### src/rtl/boreal_uart_mmio_bridge_if.sv
// Memory-side port of the Boreal UART bridge: weight RAM write strobe, read strobe, address and data.
interface boreal_uart_mmio_bridge_if #(
    parameter int ADDR_W = 10,
    parameter int DATA_W = 16
);
    logic              mem_we;
    logic              mem_re;
    logic [ADDR_W-1:0] mem_addr;
    logic [DATA_W-1:0] mem_din;
    logic [DATA_W-1:0] mem_dout;

    modport master (output mem_we, mem_re, mem_addr, mem_din, input mem_dout);
    modport slave  (input mem_we, mem_re, mem_addr, mem_din, output mem_dout);
endinterface

### src/rtl/boreal_uart_mmio_bridge.sv
// UART 8N1 to weight-memory bridge: framed command parser, memory write/read, learning freeze control.
// Optional macro BOREAL_UART_ACK_EN: acknowledge WRITE/FREEZE/RESUME and report checksum errors on tx.
//
// state    | meaning
// P_IDLE   | waiting for 0xAA sync byte
// P_CMD    | expecting command byte
// P_AH     | expecting address high byte
// P_AL     | expecting address low byte
// P_DATA   | collecting DATA_BYTES data bytes, MSB first
// P_CHK    | expecting checksum byte
// P_EXEC   | applying the command; strobes launched on exit
// P_RDWAIT | mem_re high, memory responding
// P_RDCAP  | capturing mem_dout into the response buffer
// P_RESP   | transmitting the response frame
module boreal_uart_mmio_bridge #(
    parameter int CLK_FREQ    = 100_000_000,
    parameter int BAUD_RATE   = 115_200,
    parameter int ADDR_W      = 10,
    parameter int DATA_BYTES  = 2,
    parameter int TIMEOUT_BIT = 20
) (
    input  logic                             clk,
    input  logic                             rst_n,
    input  logic                             rx,
    output logic                             tx,
    boreal_uart_mmio_bridge_if.master        mem,
    output logic                             learn_freeze,
    output logic [7:0]                       crc_err_cnt,
    output logic                             busy
);
    localparam int DATA_W = 8 * DATA_BYTES;
    localparam int DIV    = CLK_FREQ / BAUD_RATE;
    localparam int CNT_W  = $clog2(DIV);
    localparam int TO_CYC = TIMEOUT_BIT * DIV;
    localparam int TO_W   = $clog2(TO_CYC + 1);

    localparam logic [7:0] SYNC_REQ   = 8'hAA;
    localparam logic [7:0] SYNC_RSP   = 8'h55;
    localparam logic [7:0] ERR_CODE   = 8'hEE;
    localparam logic [7:0] CMD_WRITE  = 8'h01;
    localparam logic [7:0] CMD_FREEZE = 8'h02;
    localparam logic [7:0] CMD_RESUME = 8'h03;
    localparam logic [7:0] CMD_READ   = 8'h04;

`ifdef BOREAL_UART_ACK_EN
    localparam bit ACK_EN = 1'b1;
`else
    localparam bit ACK_EN = 1'b0;
`endif

    typedef enum logic [3:0] {
        P_IDLE, P_CMD, P_AH, P_AL, P_DATA, P_CHK, P_EXEC, P_RDWAIT, P_RDCAP, P_RESP
    } state_t;

    state_t state, state_nxt;

    logic             rx_s1, rx_s2, rx_s3, rx_act, rx_valid, rx_ferr;
    logic [3:0]       rx_bit;
    logic [CNT_W-1:0] rx_cnt;
    logic [7:0]       rx_sh;

    logic             tx_busy, tx_start;
    logic [3:0]       tx_bit;
    logic [CNT_W-1:0] tx_cnt;
    logic [8:0]       tx_sh;
    logic [7:0]       tx_byte;

    logic [7:0]        cmd, chk_acc, rsp_cmd, rsp_chk;
    logic [15:0]       addr_hl;
    logic [DATA_W-1:0] data, rsp_data;
    logic [1:0]        dcnt;
    logic [2:0]        rsp_idx, rsp_dend;
    logic [TO_W-1:0]   to_cnt;
    logic              in_frame, chk_bad, err_inc;

    function automatic logic [7:0] xor_bytes(input logic [DATA_W-1:0] d);
        logic [7:0] x;
        x = '0;
        for (int i = 0; i < DATA_BYTES; i++) x = x ^ d[8*i +: 8];
        return x;
    endfunction

    assign busy     = (state != P_IDLE);
    assign in_frame = state inside {P_CMD, P_AH, P_AL, P_DATA, P_CHK};
    assign chk_bad  = (state == P_CHK) && rx_valid && (rx_sh != chk_acc);
    // a malformed byte in IDLE only counts if it looked like a sync attempt
    assign err_inc  = chk_bad || (rx_ferr && ((state != P_IDLE) || (rx_sh == SYNC_REQ)));

    // receiver: start re-checked at half bit, then data and stop sampled at bit centres
    always_ff @(posedge clk or negedge rst_n) begin
        if (!rst_n) begin
            {rx_s1, rx_s2, rx_s3} <= 3'b111;
            rx_act   <= 1'b0;
            rx_bit   <= '0;
            rx_cnt   <= '0;
            rx_sh    <= '0;
            rx_valid <= 1'b0;
            rx_ferr  <= 1'b0;
        end else begin
            rx_s1    <= rx;
            rx_s2    <= rx_s1;
            rx_s3    <= rx_s2;
            rx_valid <= 1'b0;
            rx_ferr  <= 1'b0;
            if (!rx_act) begin
                if (rx_s3 && !rx_s2) begin
                    rx_act <= 1'b1;
                    rx_bit <= '0;
                    rx_cnt <= CNT_W'(DIV / 2 - 1);
                end
            end else if (rx_cnt != '0) begin
                rx_cnt <= rx_cnt - CNT_W'(1);
            end else begin
                rx_cnt <= CNT_W'(DIV - 1);
                rx_bit <= rx_bit + 4'd1;
                if (rx_bit == 4'd0) begin
                    if (rx_s2) rx_act <= 1'b0;
                end else if (rx_bit <= 4'd8) begin
                    rx_sh <= {rx_s2, rx_sh[7:1]};
                end else begin
                    rx_act <= 1'b0;
                    if (rx_s2) rx_valid <= 1'b1;
                    else       rx_ferr  <= 1'b1;
                end
            end
        end
    end

    always_ff @(posedge clk or negedge rst_n) begin
        if (!rst_n) begin
            tx      <= 1'b1;
            tx_busy <= 1'b0;
            tx_sh   <= '1;
            tx_bit  <= '0;
            tx_cnt  <= '0;
        end else if (!tx_busy) begin
            if (tx_start) begin
                tx      <= 1'b0;
                tx_busy <= 1'b1;
                tx_sh   <= {1'b1, tx_byte};
                tx_bit  <= '0;
                tx_cnt  <= CNT_W'(DIV - 1);
            end
        end else if (tx_cnt != '0) begin
            tx_cnt <= tx_cnt - CNT_W'(1);
        end else if (tx_bit == 4'd9) begin
            tx_busy <= 1'b0;
        end else begin
            tx     <= tx_sh[0];
            tx_sh  <= {1'b1, tx_sh[8:1]};
            tx_bit <= tx_bit + 4'd1;
            tx_cnt <= CNT_W'(DIV - 1);
        end
    end

    always_comb begin
        tx_byte = rsp_chk;
        if (rsp_idx == 3'd0)         tx_byte = SYNC_RSP;
        else if (rsp_idx == 3'd1)    tx_byte = rsp_cmd;
        else if (rsp_idx < rsp_dend) tx_byte = rsp_data[DATA_W-1 -: 8];
    end

    always_comb begin
        state_nxt = state;
        tx_start  = 1'b0;
        case (state)
            P_IDLE: if (rx_valid && rx_sh == SYNC_REQ) state_nxt = P_CMD;
            P_CMD:  if (rx_valid) state_nxt = P_AH;
            P_AH:   if (rx_valid) state_nxt = P_AL;
            P_AL:   if (rx_valid) state_nxt = P_DATA;
            P_DATA: if (rx_valid && dcnt == 2'd0) state_nxt = P_CHK;
            P_CHK: begin
                if (rx_valid) begin
                    if (rx_sh == chk_acc) state_nxt = P_EXEC;
                    else                  state_nxt = ACK_EN ? P_RESP : P_IDLE;
                end
            end
            P_EXEC: begin
                if (cmd == CMD_READ)
                    state_nxt = P_RDWAIT;
                else if (ACK_EN && (cmd == CMD_WRITE || cmd == CMD_FREEZE || cmd == CMD_RESUME))
                    state_nxt = P_RESP;
                else
                    state_nxt = P_IDLE;
            end
            P_RDWAIT: state_nxt = P_RDCAP;
            P_RDCAP:  state_nxt = P_RESP;
            P_RESP: begin
                if (!tx_busy) begin
                    if (rsp_idx > rsp_dend) state_nxt = P_IDLE;
                    else                    tx_start  = 1'b1;
                end
            end
            default: state_nxt = P_IDLE;
        endcase
        if (in_frame && (rx_ferr || to_cnt == '0)) state_nxt = P_IDLE;
    end

    always_ff @(posedge clk or negedge rst_n) begin
        if (!rst_n) state <= P_IDLE;
        else        state <= state_nxt;
    end

    always_ff @(posedge clk or negedge rst_n) begin
        if (!rst_n) begin
            cmd          <= '0;
            chk_acc      <= '0;
            addr_hl      <= '0;
            data         <= '0;
            dcnt         <= '0;
            rsp_cmd      <= '0;
            rsp_chk      <= '0;
            rsp_data     <= '0;
            rsp_idx      <= '0;
            rsp_dend     <= '0;
            to_cnt       <= TO_W'(TO_CYC);
            mem.mem_we   <= 1'b0;
            mem.mem_re   <= 1'b0;
            mem.mem_addr <= '0;
            mem.mem_din  <= '0;
            learn_freeze <= 1'b0;
            crc_err_cnt  <= '0;
        end else begin
            mem.mem_we <= 1'b0;
            mem.mem_re <= 1'b0;
            if (state == P_IDLE || rx_valid) to_cnt <= TO_W'(TO_CYC);
            else if (to_cnt != '0)           to_cnt <= to_cnt - TO_W'(1);
            if (err_inc && crc_err_cnt != 8'hFF) crc_err_cnt <= crc_err_cnt + 8'd1;
            if (rx_valid && state inside {P_CMD, P_AH, P_AL, P_DATA}) chk_acc <= chk_acc ^ rx_sh;
            case (state)
                P_IDLE: chk_acc <= '0;
                P_CMD:  if (rx_valid) cmd <= rx_sh;
                P_AH:   if (rx_valid) addr_hl[15:8] <= rx_sh;
                P_AL: begin
                    if (rx_valid) begin
                        addr_hl[7:0] <= rx_sh;
                        dcnt         <= 2'(DATA_BYTES - 1);
                    end
                end
                P_DATA: begin
                    if (rx_valid) begin
                        data <= DATA_W'({data, rx_sh});
                        dcnt <= dcnt - 2'd1;
                    end
                end
                P_CHK: begin
                    if (chk_bad) begin
                        rsp_cmd  <= ERR_CODE;
                        rsp_chk  <= ERR_CODE;
                        rsp_dend <= 3'd2;
                        rsp_idx  <= '0;
                    end
                end
                P_EXEC: begin
                    rsp_cmd  <= cmd;
                    rsp_chk  <= cmd;
                    rsp_dend <= 3'd2;
                    rsp_idx  <= '0;
                    case (cmd)
                        CMD_WRITE: begin
                            mem.mem_we   <= 1'b1;
                            mem.mem_addr <= addr_hl[ADDR_W-1:0];
                            mem.mem_din  <= data;
                        end
                        CMD_FREEZE: learn_freeze <= 1'b1;
                        CMD_RESUME: learn_freeze <= 1'b0;
                        CMD_READ: begin
                            mem.mem_re   <= 1'b1;
                            mem.mem_addr <= addr_hl[ADDR_W-1:0];
                        end
                        default: ;
                    endcase
                end
                P_RDCAP: begin
                    rsp_data <= mem.mem_dout;
                    rsp_chk  <= cmd ^ xor_bytes(mem.mem_dout);
                    rsp_dend <= 3'(2 + DATA_BYTES);
                end
                P_RESP: begin
                    if (tx_start) begin
                        rsp_idx <= rsp_idx + 3'd1;
                        if (rsp_idx >= 3'd2 && rsp_idx < rsp_dend) rsp_data <= rsp_data << 8;
                    end
                end
                default: ;
            endcase
        end
    end
endmodule

### src/flat_wrapper.sv
// flat-port wrapper written by rule: the top's interface ports become plain ports
module boreal_uart_mmio_bridge_flat 
#(
    parameter int CLK_FREQ    = 100_000_000,
    parameter int BAUD_RATE   = 115_200,
    parameter int ADDR_W      = 10,
    parameter int DATA_BYTES  = 2,
    parameter int TIMEOUT_BIT = 20
)
  (clk, rst_n, rx, tx, learn_freeze, crc_err_cnt, busy, mem_mem_we, mem_mem_re, mem_mem_addr, mem_mem_din, mem_mem_dout);
  boreal_uart_mmio_bridge_if #(.ADDR_W(ADDR_W), .DATA_W(16)) mem_i ();
  input  logic clk;
  input  logic rst_n;
  input  logic rx;
  output logic tx;
  output logic learn_freeze;
  output logic [7:0] crc_err_cnt;
  output logic busy;
  output wire logic [$bits(mem_i.mem_we)-1:0] mem_mem_we;
  output wire logic [$bits(mem_i.mem_re)-1:0] mem_mem_re;
  output wire logic [$bits(mem_i.mem_addr)-1:0] mem_mem_addr;
  output wire logic [$bits(mem_i.mem_din)-1:0] mem_mem_din;
  input wire logic [$bits(mem_i.mem_dout)-1:0] mem_mem_dout;
  assign mem_mem_we = mem_i.mem_we;
  assign mem_mem_re = mem_i.mem_re;
  assign mem_mem_addr = mem_i.mem_addr;
  assign mem_mem_din = mem_i.mem_din;
  assign mem_i.mem_dout = mem_mem_dout;
  boreal_uart_mmio_bridge #(.CLK_FREQ(CLK_FREQ), .BAUD_RATE(BAUD_RATE), .ADDR_W(ADDR_W), .DATA_BYTES(DATA_BYTES), .TIMEOUT_BIT(TIMEOUT_BIT)) u_core (.clk(clk), .rst_n(rst_n), .rx(rx), .tx(tx), .mem(mem_i), .learn_freeze(learn_freeze), .crc_err_cnt(crc_err_cnt), .busy(busy));
endmodule
### config.mk
export PLATFORM = asap7
export DESIGN_NAME = boreal_uart_mmio_bridge_flat
export DESIGN_NICKNAME = d
export VERILOG_FILES = /design/src/rtl/boreal_uart_mmio_bridge_if.sv /design/src/rtl/boreal_uart_mmio_bridge.sv /design/src/flat_wrapper.sv
export SDC_FILE = /design/constraint.sdc
export NUM_CORES = 1
export LEC_CHECK = 0
export ABC_AREA = 1
export BUFFER_PORTS_ARGS = -buffer_cell BUFx2_ASAP7_75t_R
export CAP_MARGIN = 20
export CORE_MARGIN = 1
export CORE_UTILIZATION = 35
export CORNER = BC
export CTS_CLUSTER_SIZE = 25
export DETAILED_ROUTE_END_ITERATION = 10
export PLACE_DENSITY = 0.54
export SLEW_MARGIN = 15
export SYNTH_ARGS = -nofsm -noshare
export SYNTH_HDL_FRONTEND = slang
export SYNTH_SLANG_ARGS = --single-unit
export TNS_END_PERCENT = 50
### constraint.sdc
# times in ps, capacitances in fF
create_clock -name clk -period 305 [get_ports clk]
set_input_delay 45.75 -clock clk [delete_from_list [all_inputs] [get_ports clk]]
set_output_delay 45.75 -clock clk [all_outputs]
set_load 2 [all_outputs]
# Word-level counts from Yosys, hierarchy flattened
# Index checks and enable logic that the tools add are counted.
# classes
n_eq_ne	36
muxes	82
n_lt_le_gt_ge	4
reduce_logical	54
shifts	0
multipliers	0
div	0
addsub	8
bitwise_logic	5
# op_table
cell	n
$mux W10	7
$mux W4	16
$mux W8	6
$pmux W4 S10	1
$mux W9	4
$mux W16	2
$pmux W16 S2	1
$mux W1	30
$mux W15	2
$pmux W8 S3	1
$xor A8 B8 Y8	3
$reduce_and A2 Y1	11
$reduce_bool A10 Y1	2
$sub A10 B1 Y10 const B	2
$ne A3 B1 Y1 const B	6
$pmux W3 S3	2
$eq A4 B3 Y1 const B	4
$eq A8 B2 Y1 const B	2
$pmux W8 S2	1
$reduce_bool A2 Y1	8
$logic_not A15 Y1	1
$mux W3	5
$reduce_bool A15 Y1	1
$sub A15 B1 Y15 const B	1
other kinds (39)	70
# totals
register_bits	191
out_inout_bits	39
wordCells	222
in_bits	19
n_memories	0
rom_bits	0
ram_bits	0
latchBits	0

# Depth between registers and ports, before layout
# Gate-level depths: netlist of the first run.
# depth
ltp_word	6
ltp_mapped	12
mapped_depth_nobuf	11

# Least setup slack after synthesis of the first run
# No wires, ideal clock.
# synth_path
path_kind	register -> register
from	reg u_core.state[2]
to	reg u_core.rsp_data[5]
arrival_time_ps	212.7
setup_ps	15.3
stages_incl_launch_ff	12
slack_ps	77.0
cell_sequence	DFFASRHQNx1 -> INVx2 -> NOR2x1 -> NAND2x2 -> NOR2x2 -> INVx2 -> NOR2x2 -> INVx3 -> NAND2x2 -> AND2x4 -> BUFx12f -> OAI21x1
# synth_between
elab_chain_cells	4
elab_cells_between_ends	8
# synth_rtl
element	line	source
from (decl)	boreal_uart_mmio_bridge.sv:55	state_t state, state_nxt;
from (signal assigned)	boreal_uart_mmio_bridge.sv:201	else state <= state_nxt;
$eq A4 B4 Y1	boreal_uart_mmio_bridge.sv:166, boreal_uart_mmio_bridge.sv:230	
$mux W1	boreal_uart_mmio_bridge.sv:166	case (state)
$ne A2 B1 Y1 (no source line)	n/a	
$reduce_and A3 Y1 (no source line)	n/a	
to (signal assigned)	boreal_uart_mmio_bridge.sv:275	rsp_data <= mem.mem_dout;
to (signal assigned)	boreal_uart_mmio_bridge.sv:282	if (rsp_idx >= 3'd2 && rsp_idx < rsp_dend) rsp_data <= rsp_data << 8;
to (decl)	boreal_uart_mmio_bridge.sv:70	logic [DATA_W-1:0] data, rsp_data;
# Parallel ways exist; a longest one is shown, timed or not.
# A chain may end at the register's enable or synchronous reset.

# Worst setup path after layout of the first run
# layout_path
from	reg u_core.state[0]
to	out busy
# layout_between
elab_chain_cells	1
# layout_rtl
element	line	source
$reduce_bool A4 Y1	boreal_uart_mmio_bridge.sv:83	assign busy = (state != P_IDLE);
to (decl)	flat_wrapper.sv:18	output logic busy;
# No other way between the ends.

==> impl_metrics.tcl, run 1 <==
set metrics [dict create \
    vias 9874 \
    slew_viol_final 0 \
    slew_headroom 0.687 \
    crit_chain "BUFx3 -> NAND2x2 -> NOR2x2 -> INVx2 -> BUFx2" \
    outcome "finished, final reports clean" \
    cp-start-kind "register" \
    p_leak_nw 93.3 \
    drtPass1Iterations 4 \
    setup_tns_ps 0 \
    r2r_end "u_core.mem.mem_din[11]" \
    grt_max_degree 45 \
    wl_mm 2.89 \
    yosysSeqAreaShare 0.455 \
    dr_wl_m4_um 142 \
    fillCellCount 2272 \
    cts-root-buf "BUFx4" \
    r2r_slack_ps 43 \
    mostFrequentLayoutCells "DFFASRHQNx1, TIEHIx1, NAND2x1" \
    h-tree-depth 4 \
    portBuffers 57 \
    reg2reg_from "u_core.state[3]" \
    die_h_um 23.2 \
    layoutNonFillerInstCount 1526 \
    skew_ps 6.69 \
    drt-initial-drc-count 183 \
    start_util 0.353 \
    worst-path-buf-inv 3 \
    synth_area_um2 157 \
    timing.fmax_mhz 3620 \
    p_int_mw 1.10 \
    synth.area.top_cells "DFFASRHQNx1, NAND2x1, OAI21x1" \
    yosys.area.top_type "DFFASRHQNx1" \
    worst_setup_path_end_kind "output pin" \
    period_minus_slack_ps 276 \
    placed_cells 1481 \
    fp.dieArea_um2 539 \
    critPathMaxFanout 12 \
    hp-start "mem_mem_dout[6]" \
    min_period_over_period 0.906 \
    pwr-share-comb 0.122 \
    hold_viol 0 \
    required_ps 259 \
    core-area_um2 446 \
    grt_pass1_vias 9298 \
    cts_made_buffers 17 \
    crit_start "u_core.state[0]" \
    grt_usage 0.0691 \
    worstHoldPathCells 4 \
    ir_drop_mv 3.93 \
    synth_top_area_share 0.455 \
    crit_family "buffers and inverters" \
    maxUsedRoutingLayer "M5" \
    cts_tree "built" \
    ys_types 34 \
    ant_nets 0 \
    cts_buffer_depth 2 \
    die_w_um 23.2 \
    gp_congestion 0.535 \
    post-cts-setup-buffer-count 0 \
    worstRegToRegCells 8 \
    drive_above_1_share 0.180 \
    wl_m3_mm 1.48 \
    syn_inst 1100 \
    worstHoldEndpoint "u_core.rsp_data[6]" \
    antennaDiodeCount 0 \
    avgViaCountPerCell 6.47 \
    switching_share 0.324 \
    arrival_ps 231 \
    grt_setup_unrepaired "no" \
    clk_pin_slew_ps 14 \
    ys_ff_latch 189 \
    finalSetupViolCount 0 \
    crit_type "register to output pin" \
    hp-class "input port to register" \
    gr-total-overflow 0 \
    max-cap-violations 0 \
    multi_input_comb_area_um2 75.3 \
    yosys_warnings 1 \
    clock_latency_ps 69 \
    wl_per_cell_um 1.90 \
    worst_hold_slack_ps 9.67 \
    p_sw_mw 0.528 \
    grt_pass1_wl_mm 4.70 \
    clkPwrFrac 0.478 \
    num_rows 78 \
    worstMarginPinSlew_ps 100 \
    pwr-share-seq 0.401 \
    nNetsFinal 1376 \
    io_pins 58 \
    powerDensity_nw_per_um2 9060 \
    wirelength_m2_mm 1.20 \
    syn2layout_area_growth_pct 14.1 \
    slowest_stage "DFFASRHQNx1" \
    avgSynthCellArea_um2 0.143 \
    drc 0 \
    cts_sinks 189 \
    max_stage_delay_ps 49 \
    dp_hpwl_mm 2.17 \
    area.sequential_um2 71.6 \
]
cell type report:
type	instances	share of cell area
timing repair buffer	89	0.0398
multi-input combinational	711	0.419
clock buffer	21	0.0233
tie	189	0.0460
inverter	160	0.0407
sequential	189	0.399
clock inverter	11	0.00658
tap	156	0.0253
power groups by stage:
stage,registers (mW),clock network (mW),logic [mW]
after global routing,0.654,0.826,0.211
final,0.652,0.778,0.198
after detailed placement,0.667,0,0.196
after CTS,0.653,0.794,0.199
after floorplan,0.660,0,0.159
after global placement,0.667,0,0.194
metrics by stage:
| stage | util | power (mW) | worst slack, ps | cell area (um^2) |
|---|---|---|---|---|
| after global routing | 0.403 | 1.69 | 11.8 | 180 |
| final | 0.403 | 1.63 | 28.7 | 180 |
| after detailed placement | 0.389 | 0.863 | 48.8 | 173 |
| after floorplan | - | 0.819 | 77.0 | 166 |
| after CTS | 0.403 | 1.65 | 10.4 | 180 |
| after global placement | 0.389 | 0.861 | 51.3 | 173 |
cell families (layout without fill, tap and decap cells):
logic type	Yosys count	after routing	share of synthesized area
xor gates and xnor gates	46	46	0.0468
AOI/OAI and AO/OA	264	264	0.183
other	1	189	0.000278
buffers and inverters	199	281	0.0664
DFF	189	189	0.455
and+or+nand+nor	401	401	0.249
worst reg2reg max path: stages (launching register included):
cell         delay (ps)
DFFASRHQNx1          52
INVx1                19
NOR2x1               17
NAND2x1              18
NOR2x1               26
NAND3x1              57
BUFx3                38
NAND2x1              12
OAI21x1               7
per-layer routing:
layer,GRT usage,vias up
M2,0.159,5679
M1,-,3830
M5,0.0197,0
M4,0.0205,72
M3,0.140,293
M6,0,0
M7,0,-
flip-flops by register name, summed over array words and instances, names as in the netlist, 8 cells and up:
signal	flops
u_core.data	16
u_core.crc_err_cnt	8
u_core.tx_cnt	10
u_core.rsp_chk	8
u_core.rsp_data	16
u_core.to_cnt	15
u_core.chk_acc	8
u_core.rx_sh	8
u_core.rsp_cmd	8
u_core.mem.mem_addr	10
u_core.cmd	8
u_core.rx_cnt	10
u_core.mem.mem_din	16
u_core.addr_hl	10
u_core.tx_sh	8
worst max-delay path by stage:
| stage | to | depth (start not counted) |
|---|---|---|
| 3_3_place_gp | u_core.mem.mem_din[15] | 8 |
| 2_1_floorplan | u_core.rsp_data[5] | 11 |
| 6_report | busy | 5 |
| 4_1_cts | busy | 5 |
| 5_1_grt | busy | 5 |
| 3_5_place_dp | u_core.mem.mem_din[11] | 8 |
synthesized netlist by cell type:
cell type    count
INVx1          145
INVx2           10
XOR2x2          32
NAND2x2          7
INVx3            5
AO22x1           2
NOR2x1          98
AND2x2          22
AOI211x1         5
OA211x2          6
XNOR2x2         14
AND4x1           7
OR4x1            7
AO21x1          81
BUFx12f          1
BUFx4f           1
NOR2x2           5
AOI22x1          5
BUFx2           31
OAI22x1          6
NOR3x1           3
AOI21x1         33
OR2x2            3
BUFx3            6
OAI21x1        107
AND3x1          29
DFFASRHQNx1    189
NAND2x1        177
AND5x1           2
NAND3x1         39
OR3x1            1
AND2x4           1
OA21x2          19
TIEHIx1          1
what timing repair did:
| item | 4_1_cts | 5_1_grt |
|---|---|---|
| endpoints found under the hold margin | 47 | 1 |
| setup endpoints to repair | 0 | 1 |
| resized for setup | 0 | 1 |
| hold buffers | 12 | 1 |
(Power assumes the default switching activity.)
==> run 2: changes to the inputs <==
Settings changed: ABC_AREA 1 to unset, PLACE_DENSITY 0.54 to 0.56.
Clock period 305 ps to 240 ps, I/O delays scaled along.
==> run 2 against run 1 <==
Net effect:
- clock-buffer cell count shrank 1
- die area shrank 9.2%
- flip-flop and latch count is the same
==> impl_metrics.tcl, run 2 <==
set metrics [dict create \
    ant_nets 0 \
    ys_ff_latch 189 \
    drtPass1Iterations 3 \
    synth.most_common_cell "DFFASRHQNx1" \
    crit_chain "AND5x2 -> AND4x2 -> AOI21x1 -> AO21x2 -> BUFx3 -> AO221x1 -> OAI21x1" \
    synth.area.top_cells "DFFASRHQNx1, OA21x2, NAND2x1" \
    finalSetupViolCount 0 \
    crit_cells 7 \
    grt_setup_unrepaired "no" \
    start_util 0.353 \
    portBuffers 57 \
    grt_pass1_vias 8610 \
    worst-path-buf-inv 1 \
    ys.flop_type "DFFASRHQNx1" \
    pwr-share-comb 0.142 \
    required_ps 293 \
    cts-root-buf "BUFx4" \
    skew_ps 4.81 \
    hold_viol 0 \
    ys_types 46 \
    wl_per_cell_um 1.97 \
    yosys_warnings 1 \
    period_minus_slack_ps 232 \
    nNetsFinal 1246 \
    powerDensity_nw_per_um2 12600 \
    switching_share 0.326 \
    max-cap-violations 0 \
    yosysSeqAreaShare 0.506 \
    setup_tns_ps 0 \
    avgViaCountPerCell 6.76 \
    dp_hpwl_mm 1.97 \
    drt-initial-drc-count 185 \
    fp.dieArea_um2 489 \
    gr-total-overflow 0 \
    vias 9383 \
    grt_pass1_wl_mm 4.37 \
    grt_max_degree 42 \
    p_int_mw 1.42 \
    crit_type "register to register" \
    clock_latency_ps 66 \
    clkPwrFrac 0.466 \
    slowest_stage "DFFASRHQNx1" \
    cts_made_buffers 17 \
    antennaDiodeCount 0 \
    grt_usage 0.0702 \
    worstRegToRegCells 7 \
    worst_setup_path_end_kind "register" \
    cts_sinks 189 \
    num_rows 74 \
    min_period_over_period 0.966 \
    gp_congestion 0.553 \
    critPathMaxFanout 12 \
    cts_tree "built" \
    h-tree-depth 4 \
    clk_pin_slew_ps 14 \
    worst_hold_slack_ps 7.21 \
    die_w_um 22.1 \
    reg_top3 "u_core.data: 16 flops, u_core.mem.mem_din: 16 flops, u_core.rsp_data: 16 flops" \
    synth_area_um2 142 \
    placed_cells 1320 \
    wl_mm 2.73 \
    mostFrequentLayoutCells "DFFASRHQNx1, TIEHIx1, OA21x2" \
    ir_drop_mv 6.88 \
    hp-class "input port to async pin" \
    timing.fmax_mhz 4310 \
    io_pins 58 \
    cts_buffer_depth 2 \
    slew_headroom 0.732 \
    syn2layout_area_growth_pct 18.7 \
    max_stage_delay_ps 50 \
    synthArstFlopShare 1.00 \
    fin_util 0.419 \
    arrival_ps 284 \
    avgSynthCellArea_um2 0.155 \
    p_leak_nw 93.3 \
    synthTopCellsByCount "DFFASRHQNx1, OA21x2, INVx1" \
    core-area_um2 401 \
    yosys.area.top_type "DFFASRHQNx1" \
    die_h_um 22.1 \
    syn_inst 916 \
    layoutNonFillerInstCount 1388 \
    outcome "finished, final reports clean" \
    slew_viol_final 0 \
    p_sw_mw 0.690 \
    worstMarginPinSlew_ps 85.7 \
    crit_family "compound AO/OA/AOI/OAI gates" \
    drive_above_1_share 0.322 \
    synth_top_area_share 0.506 \
    pwr-share-seq 0.392 \
    drc 0 \
    cp-start-kind "register" \
]
==> run 2: layout make-up <==
type / count / area (um^2)
tie: 189 / 8.27
timing repair buffer: 151 / 12.5
clock buffer: 20 / 4.01
fill: 1991 / 233
clock inverter: 12 / 1.39
multi-input combinational: 583 / 61.7
sequential: 189 / 71.6
inverter: 96 / 4.29
tap: 148 / 4.32
==> run 2: worst reg2reg max path: stages, from the launching register on <==
cell         delay, ps
DFFASRHQNx1         50
AND5x2              37
AND4x2              32
AOI21x1             13
AO21x2              33
BUFx3               22
AO221x1             24
OAI21x1              6
==> run 2: worst paths after layout <==
path	from	to	slack (ps)
max	u_core.tx_cnt[3]	u_core.tx_sh[3]	8
min	rst_n	u_core.tx	7
max reg2reg	u_core.tx_cnt[3]	u_core.tx_sh[3]	8
min reg2reg	u_core.rx_s1	u_core.rx_s2	31
max in group asynchronous	rst_n	u_core.rx_s3	158
min in group clk	mem_mem_dout[7]	u_core.rsp_data[7]	12
==> run 2: power by group through the flow <==
stage	registers, mW	clock network (mW)	logic [mW]
2_1_floorplan	0.841	0	0.230
3_3_place_gp	0.847	0	0.290
3_5_place_dp	0.848	0	0.293
4_1_cts	0.830	1.00	0.301
5_1_grt	0.833	1.04	0.316
6_report	0.829	0.985	0.301
==> run 2: stage by stage <==
| stage | cell area (um^2) | setup slack, ps | total power [mW] |
|---|---|---|---|
| 6_report | 168 | 8.21 | 2.11 |
| 5_1_grt | 168 | 1.06 | 2.19 |
| 4_1_cts | 168 | 0.0105 | 2.13 |
| 3_5_place_dp | 160 | 3.52 | 1.14 |
| 3_3_place_gp | 160 | 7.04 | 1.14 |
| 2_1_floorplan | 150 | 11.1 | 1.07 |
==> run 2: cells by family (layout without fill, tap and decap cells) <==
logic type / Yosys count / in the layout / synth area share
AOI/OAI and AO/OA: 273 / 273 / 0.215
xor gates and xnor gates: 34 / 34 / 0.0385
buffers and inverters: 143 / 279 / 0.0587
DFF: 189 / 189 / 0.506
other: 1 / 189 / 0.000309
and+or+nand+nor: 276 / 276 / 0.182
==> run 2: what timing repair did <==
action | CTS | global route
pin swaps | 1 | 1
endpoints found under the setup margin | 1 | 8
endpoints found under the hold margin | 34 | 0
gates resized for setup | 2 | 1
setup buffers | 8 | 6
hold buffers | 23 | 0
==> run 2: per-layer routing <==
layer / up-vias / GRT usage / routed length (um)
M1: 3564 / - / -
M7: - / 0 / 0
M3: 371 / 0.140 / 1370
M4: 66 / 0.0156 / 171
M5: 0 / 0.0206 / 72
M2: 5382 / 0.168 / 1120
M6: 0 / 0 / 0
==> run 3: changes to the inputs <==
Settings changed: CORE_UTILIZATION 35 to 56, PLACE_DENSITY 0.56 to 0.8.
==> run 3 against run 2 <==
Net effect:
- clock power increased by 0.5%
- clock skew increased by 1.5 ps
- non-clock buffer count decreased by 15
- global-route usage up 2.5 points
- critical path depth is 1 lower
- worst setup slack worse by 3.1 ps
- hold slack worse by 2.8 ps
- utilization is 26 points higher
- register-to-register slack got worse by 3 ps
- first-iteration DRC count up 56%
- clock-buffer cell count is 3 lower
- design area fell by 0.17%
==> impl_metrics.tcl, run 3 (same netlist as run 2, synthesis figures left out) <==
set metrics [dict create \
    switching_share 0.352 \
    reg_top3 "u_core.data: 16 flops, u_core.mem.mem_din: 16 flops, u_core.rsp_data: 16 flops" \
    start_util 0.570 \
    clock_latency_ps 66 \
    cp-start-kind "register" \
    core-area_um2 249 \
    ir_drop_mv 7.09 \
    grt_pass1_vias 8516 \
    drt-initial-drc-count 288 \
    io_pins 58 \
    avgViaCountPerCell 7.07 \
    slew_headroom 0.635 \
    dpl_cell_area_um2 158 \
    gr-total-overflow 0 \
    period_minus_slack_ps 235 \
    post-place-ws_ps 11.8 \
    wl_per_cell_um 1.85 \
    num_rows 58 \
    min_period_over_period 0.979 \
    drtPass1Iterations 3 \
    antennaDiodeCount 0 \
    fin_util 0.675 \
    p_int_mw 1.37 \
    ant_nets 0 \
    post-route-cell-area_um2 168 \
    cts-root-buf "BUFx4" \
    layoutNonFillerInstCount 1341 \
    fillCellCount 1262 \
    grt_max_degree 73 \
    slew_viol_final 0 \
    fin_ws_ps 5.14 \
    syn2layout_area_growth_pct 18.5 \
    h-tree-depth 4 \
    dp_hpwl_mm 1.74 \
    worst_setup_path_end_kind "register" \
    fp.dieArea_um2 321 \
    crit_type "register to register" \
    grt_pass1_wl_mm 4.07 \
    drc 0 \
    critPathMaxFanout 20 \
    pwr-share-seq 0.392 \
    vias 9478 \
    drive_above_1_share 0.313 \
    cts_tree "built" \
    outcome "finished, final reports clean" \
    pwr-share-comb 0.141 \
    gp_congestion 0.564 \
    placed_cells 1281 \
    required_ps 290 \
    setup_tns_ps 0 \
    clk_pin_slew_ps 16 \
    powerDensity_nw_per_um2 12600 \
    wl_mm 2.48 \
    die_w_um 17.9 \
    mostFrequentLayoutCells "DFFASRHQNx1, TIEHIx1, OA21x2" \
    cts_sinks 189 \
    max-cap-violations 0 \
    die_h_um 17.9 \
    hold_viol 0 \
    worstMarginPinSlew_ps 117 \
    grt_setup_unrepaired "no" \
    grt_usage 0.0953 \
    p_leak_nw 91.2 \
    nNetsFinal 1231 \
    finalSetupViolCount 0 \
    p_sw_mw 0.746 \
    portBuffers 57 \
    clkPwrFrac 0.467 \
    hp-class "input port to register" \
    cts_buffer_depth 2 \
    skew_ps 6.26 \
    cts_made_buffers 17 \
    timing.fmax_mhz 4260 \
    arrival_ps 284 \
]
-- run 3: cell types whose count changed in the layout (fill, tap and decap cells not counted), sizes merged --
cell	delta
INV	-7
CKINVDC	+10
BUF	-18
-- run 3: worst paths after layout --
kind	start	depth (start not counted)	end	slack, ps
max in group asynchronous	rst_n	3	u_core.rx_s3	180
worst min register to register	u_core.rx_s1	1	u_core.rx_s2	32
worst max register to register	u_core.state[2]	6	u_core.mem.mem_addr[3]	5
worst max-delay path	u_core.state[2]	6	u_core.mem.mem_addr[3]	5
worst min-delay path	rx	4	u_core.rx_s1	4
min in group asynchronous	rst_n	3	u_core.rx_sh[5]	7
-- run 3: through the flow --
step | power [mW] | hold slack (ps)
floorplan | 1.07 | 10.2
global placement | 1.13 | 30.9
detailed placement | 1.14 | 31.3
CTS | 2.13 | 1.72
global route | 2.18 | 2.30
finish | 2.12 | 4.37
-- run 3: repair_timing --
action / in CTS / in global routing
resized for setup: 1 / 3
pin swaps: 1 / 0
hold endpoints to repair: 30 / 0
hold buffers: 21 / 0
endpoints found under the setup margin: 1 / 1
setup buffers: 5 / 2
-- run 3: metal layers --
| layer | global-route usage | wire [um] | vias up |
|---|---|---|---|
| M4 | 0.0184 | 238 | 49 |
| M1 | - | - | 3534 |
| M2 | 0.235 | 927 | 5353 |
| M6 | 0 | 0 | 0 |
| M7 | 0 | 0 | - |
| M5 | 0.0224 | 49 | 0 |
| M3 | 0.193 | 1270 | 542 |
-- run 3: cell type report --
class	instances	area (um^2)	area share
inverter	96	4.29	0.0255
timing repair buffer	136	11.2	0.0665
tie	189	8.27	0.0493
clock buffer	17	3.37	0.0201
clock inverter	15	4.04	0.0241
tap	116	3.38	0.0202
multi-input combinational	583	61.7	0.367
sequential	189	71.6	0.427
-- run 3: power by group through the flow --
stage          clock [mW]  combinational [mW]  sequential (mW)
2_1_floorplan           0               0.230            0.841
3_3_place_gp            0               0.285            0.848
3_5_place_dp            0               0.287            0.849
4_1_cts              1.00               0.296            0.831
5_1_grt              1.04               0.312            0.833
6_report            0.990               0.298            0.830
-- run 3: critical path: stages (launching register included) --
cell and delay [ps]:
DFFASRHQNx1 45, BUFx3 21, NOR2x1 14, AND3x1 32, AND5x1 37, OR2x2 40
OA21x2 25
